==> config.mk <==
export PLATFORM = asap7
export DESIGN_NAME = wb_uart_cmd_master
export DESIGN_NICKNAME = d
export VERILOG_FILES = /design/src/rtl/wb_uart_cmd_master.sv
export SDC_FILE = /design/constraint.sdc
export NUM_CORES = 1
export LEC_CHECK = 0
export ABC_CLOCK_PERIOD_IN_PS = 905
export BUFFER_PORTS_ARGS = -buffer_cell BUFx3_ASAP7_75t_R
export CORE_MARGIN = 0.75
export CORE_UTILIZATION = 35
export CORNER = TC
export CTS_BUF_LIST = BUFx4_ASAP7_75t_R
export DETAILED_ROUTE_END_ITERATION = 10
export GPL_TIMING_DRIVEN = 0
export PLACE_DENSITY = 0.54
export SLEW_MARGIN = 25
export SYNTH_ARGS = -nofsm -noshare
export SYNTH_HDL_FRONTEND = slang
export SYNTH_SLANG_ARGS = --single-unit
==> constraint.sdc <==
# times in ps, capacitances in fF
create_clock -name clk -period 905 [get_ports clk]
set_input_delay 181 -clock clk [delete_from_list [all_inputs] [get_ports clk]]
set_output_delay 181 -clock clk [all_outputs]
set_load 3 [all_outputs]
==> src/rtl/wb_uart_cmd_master.sv <==
// UART byte-stream command bridge acting as a pipelined Wishbone master.
// Executes single 32-bit read/write commands and streams back status/data.
module wb_uart_cmd_master #(
  parameter int BUS_TIMEOUT = 1024,
  parameter int RX_TIMEOUT  = 100000
) (
  input  logic        clk,
  input  logic        rst,
  input  logic [7:0]  rx_data,
  input  logic        rx_valid,
  output logic        rx_ready,
  output logic [7:0]  tx_data,
  output logic        tx_valid,
  input  logic        tx_ready,
  output logic        wb_cyc_o,
  output logic        wb_stb_o,
  output logic        wb_we_o,
  output logic [31:0] wb_adr_o,
  output logic [31:0] wb_dat_o,
  output logic [3:0]  wb_sel_o,
  input  logic [31:0] wb_dat_i,
  input  logic        wb_ack_i,
  input  logic        wb_err_i,
  input  logic        wb_stall_i
);

  localparam int TW = $clog2(BUS_TIMEOUT + 1);
  localparam int RW = $clog2(RX_TIMEOUT + 1);

  typedef enum logic [2:0] {
    S_IDLE, S_ADDR, S_DATA, S_BUS, S_RESP
  } state_t;

  state_t        state_q, state_d;
  logic [1:0]    cnt_q, cnt_d;
  logic          wr_q, wr_d;
  logic [31:0]   adr_q, adr_d;
  logic [31:0]   dat_q, dat_d;
  logic [31:0]   rdat_q, rdat_d;
  logic [7:0]    status_q, status_d;
  logic [TW-1:0] tmo_q, tmo_d;
  logic [RW-1:0] idle_q, idle_d;
  logic [2:0]    idx_q, idx_d;
  logic          cyc_q, cyc_d;
  logic          stb_q, stb_d;
  logic          we_q, we_d;
  logic          txv_q, txv_d;
  logic [7:0]    txd_q, txd_d;
  logic          rxr_q, rxr_d;
  logic          acc;
  logic [2:0]    last;

  assign acc = rx_valid & rxr_q;
  assign last = (status_q == 8'h00 && !wr_q) ? 3'd4 : 3'd0;

  always_comb begin
    state_d  = state_q;
    cnt_d    = cnt_q;
    wr_d     = wr_q;
    adr_d    = adr_q;
    dat_d    = dat_q;
    rdat_d   = rdat_q;
    status_d = status_q;
    tmo_d    = tmo_q;
    idle_d   = idle_q;
    idx_d    = idx_q;
    cyc_d    = cyc_q;
    stb_d    = stb_q;
    we_d     = we_q;
    txv_d    = txv_q;
    txd_d    = txd_q;
    unique case (state_q)
      S_IDLE: begin
        cnt_d  = 2'd0;
        idle_d = '0;
        if (acc) begin
          if (rx_data == 8'h01 || rx_data == 8'h02) begin
            wr_d    = (rx_data == 8'h01);
            state_d = S_ADDR;
          end else begin
            status_d = 8'hFF;
            state_d  = S_RESP;
            txv_d    = 1'b1;
            txd_d    = 8'hFF;
            idx_d    = 3'd0;
          end
        end
      end
      S_ADDR, S_DATA: begin
        if (acc) begin
          idle_d = '0;
          cnt_d  = cnt_q + 2'd1;
          if (state_q == S_ADDR) adr_d = {adr_q[23:0], rx_data};
          else                   dat_d = {dat_q[23:0], rx_data};
          if (cnt_q == 2'd3) begin
            if (state_q == S_ADDR && wr_q) begin
              state_d = S_DATA;
            end else begin
              state_d = S_BUS;
              cyc_d   = 1'b1;
              stb_d   = 1'b1;
              we_d    = wr_q;
              tmo_d   = '0;
            end
          end
        end else if (idle_q == RW'(RX_TIMEOUT - 1)) begin
          state_d = S_IDLE;
          idle_d  = '0;
        end else begin
          idle_d = idle_q + RW'(1);
        end
      end
      S_BUS: begin
        tmo_d = tmo_q + TW'(1);
        if (stb_q && !wb_stall_i) stb_d = 1'b0;
        if (wb_ack_i || wb_err_i || tmo_q == TW'(BUS_TIMEOUT - 1)) begin
          cyc_d = 1'b0;
          stb_d = 1'b0;
          we_d  = 1'b0;
          if (wb_err_i)      status_d = 8'hE0;
          else if (wb_ack_i) status_d = 8'h00;
          else               status_d = 8'hE1;
          if (wb_ack_i && !wb_err_i && !wr_q) rdat_d = wb_dat_i;
          state_d = S_RESP;
          txv_d   = 1'b1;
          txd_d   = status_d;
          idx_d   = 3'd0;
        end
      end
      S_RESP: begin
        if (tx_ready) begin
          idx_d = idx_q + 3'd1;
          if (idx_q == last) begin
            txv_d   = 1'b0;
            state_d = S_IDLE;
          end else begin
            case (idx_d)
              3'd1:    txd_d = rdat_q[31:24];
              3'd2:    txd_d = rdat_q[23:16];
              3'd3:    txd_d = rdat_q[15:8];
              default: txd_d = rdat_q[7:0];
            endcase
          end
        end
      end
      default: state_d = S_IDLE;
    endcase
    rxr_d = (state_d == S_IDLE) || (state_d == S_ADDR) ||
            (state_d == S_DATA);
  end

  always_ff @(posedge clk) begin
    if (rst) begin
      state_q  <= S_IDLE;
      cnt_q    <= 2'd0;
      wr_q     <= 1'b0;
      adr_q    <= '0;
      dat_q    <= '0;
      rdat_q   <= '0;
      status_q <= '0;
      tmo_q    <= '0;
      idle_q   <= '0;
      idx_q    <= '0;
      cyc_q    <= 1'b0;
      stb_q    <= 1'b0;
      we_q     <= 1'b0;
      txv_q    <= 1'b0;
      txd_q    <= '0;
      rxr_q    <= 1'b0;
    end else begin
      state_q  <= state_d;
      cnt_q    <= cnt_d;
      wr_q     <= wr_d;
      adr_q    <= adr_d;
      dat_q    <= dat_d;
      rdat_q   <= rdat_d;
      status_q <= status_d;
      tmo_q    <= tmo_d;
      idle_q   <= idle_d;
      idx_q    <= idx_d;
      cyc_q    <= cyc_d;
      stb_q    <= stb_d;
      we_q     <= we_d;
      txv_q    <= txv_d;
      txd_q    <= txd_d;
      rxr_q    <= rxr_d;
    end
  end

  assign rx_ready = rxr_q;
  assign tx_valid = txv_q;
  assign tx_data  = txd_q;
  assign wb_cyc_o = cyc_q;
  assign wb_stb_o = stb_q;
  assign wb_we_o  = we_q;
  assign wb_adr_o = adr_q & 32'hFFFF_FFFC;
  assign wb_dat_o = dat_q;
  assign wb_sel_o = 4'hF;

endmodule

==> results <==
- In the synthesized netlist, the number of instances is 812.
- For this run, the total global-route usage over all layers was measured as 0.07760.
- The number of diodes added for antenna fixing is 0.
- The startpoint identified for the worst register-to-register timing path is tmo_q[0].
- The flip-flop and latch count after synthesis is 149.
- The most used flip-flop cell after synthesis is DFFHQNx1.
- The run finished with clean final reports.
- The number of vias in the routed layout is 7502.
- Measured along the x axis, the die boundary spans 18.81 µm.
- The startpoint of the most critical setup path is rx_ready.
- The count of filler cells inserted in the layout is 1532.
- The total count of hold-check failures in the final report is 0.
- The weighted congestion at the end of routability-driven global placement is 0.5299.
- The quantity of I/O buffers inserted on ports is 121.
- The total detailed-routing wirelength is 2272 µm.
- The cell area after technology mapping is 104.9 µm².
- For this configuration, the core starts out at a cell density of 0.3569.
- Summing all non-filler instances in the final layout gives an area of 122.2 µm².
- The die covers 353.9 µm².
- At the worst endpoint, the arrival time is 193 ps.
- Clock tree synthesis inserted a total of 17 buffers.
- VDD sags by at most 0.0008136 V.
- The final-report max-slew violation count is 0.
- The antenna violation net count after detailed routing is 0.
- The number of cells in the finished layout apart from fillers is 1094.
- After synthesis, the netlist uses 43 different library cells.
- Dividing the final minimum period by the clock period gives 0.4129.
- The maximum number of pins on one net before global-route repair is 17.
- Summed over all failing endpoints, the final setup total negative slack is 0 ps.
- The final critical-path required period is 373.7 ps.
- For this design the static power due to leakage is 127.5 nW.
- After detailed placement, the design holds a cell count of 1063.
- After clock tree synthesis, the clock-pin slew on the worst setup and hold paths is 26 ps.
- The share of synthesized area occupied by flip-flops and latches is 0.4142.
- Setup violations remaining at the end of the flow were counted as 0.
- Summing internal, switching and leakage power gives 352.7 µW.
- The clock passes through at most 2 buffers.
- The cell at the root of the clock tree is BUFx4.
- The average instance in the mapped netlist occupies 0.1292 µm².
- The final cell utilization of the core is 0.4158.
- The number of cells on the worst reg-to-reg path is 6.
- In the routed layout, each cell is associated on average with a via count of 6.857.
- The placed standard-cell area is 119.3 µm².
- STA classifies the critical path endpoint as an output port.
- Once detailed placement completed, the half-perimeter wirelength came to 1722 µm.
- The post-detailed-route wirelength per cell is 2.077 µm.
- Counting instances, the worst hold path has a depth of 1.
- The slowest cell on the critical path is DFFHQNx1.
- In the final layout, the share of cells above drive strength 1 is 0.4370.
- The headroom to the max-slew limit is 0.7063.
- The tightest min-delay check is of the reg -> reg type.
- The number of setup buffers added after CTS is 0.
- For this run, the number of Yosys warnings is 1.
- The global-route wire length before repair is 3534 µm.
- The number of buffers and inverters on the critical path is 2.
- Across all setup checks in the final design, the least slack found is 531.3 ps.
- In the routed design, unresolved DRC markers number 0.
- The actual transition at the worst max-transition pin is 94.00 ps.
- The worst hold path begins at tmo_q[3].
- The signal on the critical path passes through INVx1 -> BUFx3.
- The highest fanout seen on the critical path is 5.
- The fraction of registers with async set or reset after synthesis is 0.
- The area growth from synthesis to layout is 16.51%.
- Leaving out fill and tap cells, the most frequent cells in the layout are 149 x DFFHQNx1, 126 x BUFx3, 107 x INVx1.
- The count of nets after finishing is 1003.
- Hold repair after CTS inserted 0 buffers.
- Dividing total power by cell area gives a power density of 2885 nW/µm².
- The required time reported for the critical path endpoint is 724 ps.
- The number of sinks on the clock net is 149.
- The type of element launching the critical path is a flip-flop.
- In this design, the stage delay of the slowest critical-path cell is 58 ps.
- Row generation in the floorplan step produced 63 rows.
- The critical setup path kind is reg -> out.
- Before CTS, the worst setup slack after placement is 464.8 ps.
- For the worst-skew pair, the clock arrives at the later sink with an insertion delay of 77 ps.
- The number of global-route vias before repair was 6860.
- Across the run, the number of max-cap violations was 0.
- Based on the critical path, the design can be clocked at up to 2676 MHz.
- In this run the number of H-tree levels came out at 4.
- The final clock skew is 5.920 ps.
- The number of top-level pins is 128.
- The critical path runs through a total of 2 cells.
- For this block, the initial DRC count from the detailed router was 223.
- The pre-antenna-repair detailed-routing pass consisted of 4 iterations.
- For this run the aggregate overflow at the end of global routing stands at 0.
- The post-cts resize count is 0.
- Setup repair after global routing left no endpoint under its margin.
- Leaving out fill and tap cells, the most frequent cell in the layout is DFFHQNx1.
- The kind of cell with the highest combined delay along the critical path is buffers and inverters.
- The total area inside the core boundary comes to 293.9 µm².
- The tightest hold path in the finished design has a slack of 53.16 ps.
- TritonCTS built the clock tree.
- The die is 18.81 µm tall.
-- synth_stat cells (4+ instances only) --
master    count  share of area
OA21x2       15          0.015
OA31x2       10          0.021
XOR2x2        5         0.0076
AOI21x1      10          0.011
NOR2x1       22          0.018
AOI211x1      4         0.0067
NAND2x1      88          0.073
AND5x1        4         0.0044
AO21x1       49          0.041
BUFx2        81          0.056
BUFx3         5         0.0042
DFFHQNx1    149           0.41
AND3x1       23          0.019
AND4x1        9         0.0088
OA211x2     104           0.12
OR4x1        15          0.015
OR2x2        15          0.013
OR3x1        22          0.018
AO31x2        4         0.0089
AND2x2       14          0.012
OAI21x1      17          0.019
INVx1       107          0.045
OR5x1         7         0.0078
-- layout make-up --
type	count	area, µm²	share of cell area
plain buffers	90	7.042	0.05762
repair buffers	121	10.59	0.08660
well taps	126	3.674	0.03006
inverters	107	4.680	0.03829
clock inverters	13	1.050	0.008589
tie cells	6	0.2624	0.002147
clock buffers	18	1.837	0.01503
flip-flops and latches	149	43.45	0.3555
multi-input cells	464	49.64	0.4062
-- registers in the layout (all words and copies together) (netlist names) --
register	count
adr_q	32
wb_dat_o	32
rdat_q	32
idx_q	3
wb_we_o	1
tmo_q	11
status_q	3
rx_ready	1
tx_data	8
state_q	3
wb_cyc_o	1
idle_q	17
wr_q	1
tx_valid	1
cnt_q	2
wb_stb_o	1
-- layer usage --
| metal | up-vias | part of all wire | wire length, µm | GRT usage |
|---|---|---|---|---|
| M6 | 0 | 0 | 0 | 0 |
| M1 | 3037 | - | - | - |
| M7 | - | 0 | 0 | 0 |
| M2 | 4085 | 0.45 | 1028 | 0.1876 |
| M5 | 0 | 0.032 | 72 | 0.02285 |
| M3 | 310 | 0.46 | 1046 | 0.1474 |
| M4 | 70 | 0.055 | 126 | 0.02157 |
-- logic make-up (layout without fill, tap and decap cells) --
logic type	after synthesis	after routing	synth area share
and+or+nand+nor	225	225	0.1976
buffers and inverters	197	349	0.1117
other	2	6	0.0008339
AOI/OAI and AO/OA	232	232	0.2649
DFF	149	149	0.4142
xor gates and xnor gates	7	7	0.01070
-- worst paths after layout --
check	endpoint	slack, ps
max	rx_ready	531
min	tmo_q[3]	53
max reg2reg	tx_data[7]	565
min reg2reg	tmo_q[3]	53
-- where the power goes --
part | total, mW | leakage (nW) | switching, mW | internal [mW]
combinational | 0.0375 | 91.6 | 0.0205 | 0.0169
clock | 0.116 | 3.33 | 0.0740 | 0.0418
sequential | 0.199 | 32.7 | 0.00191 | 0.197
Power figures use the tool's default switching activity.
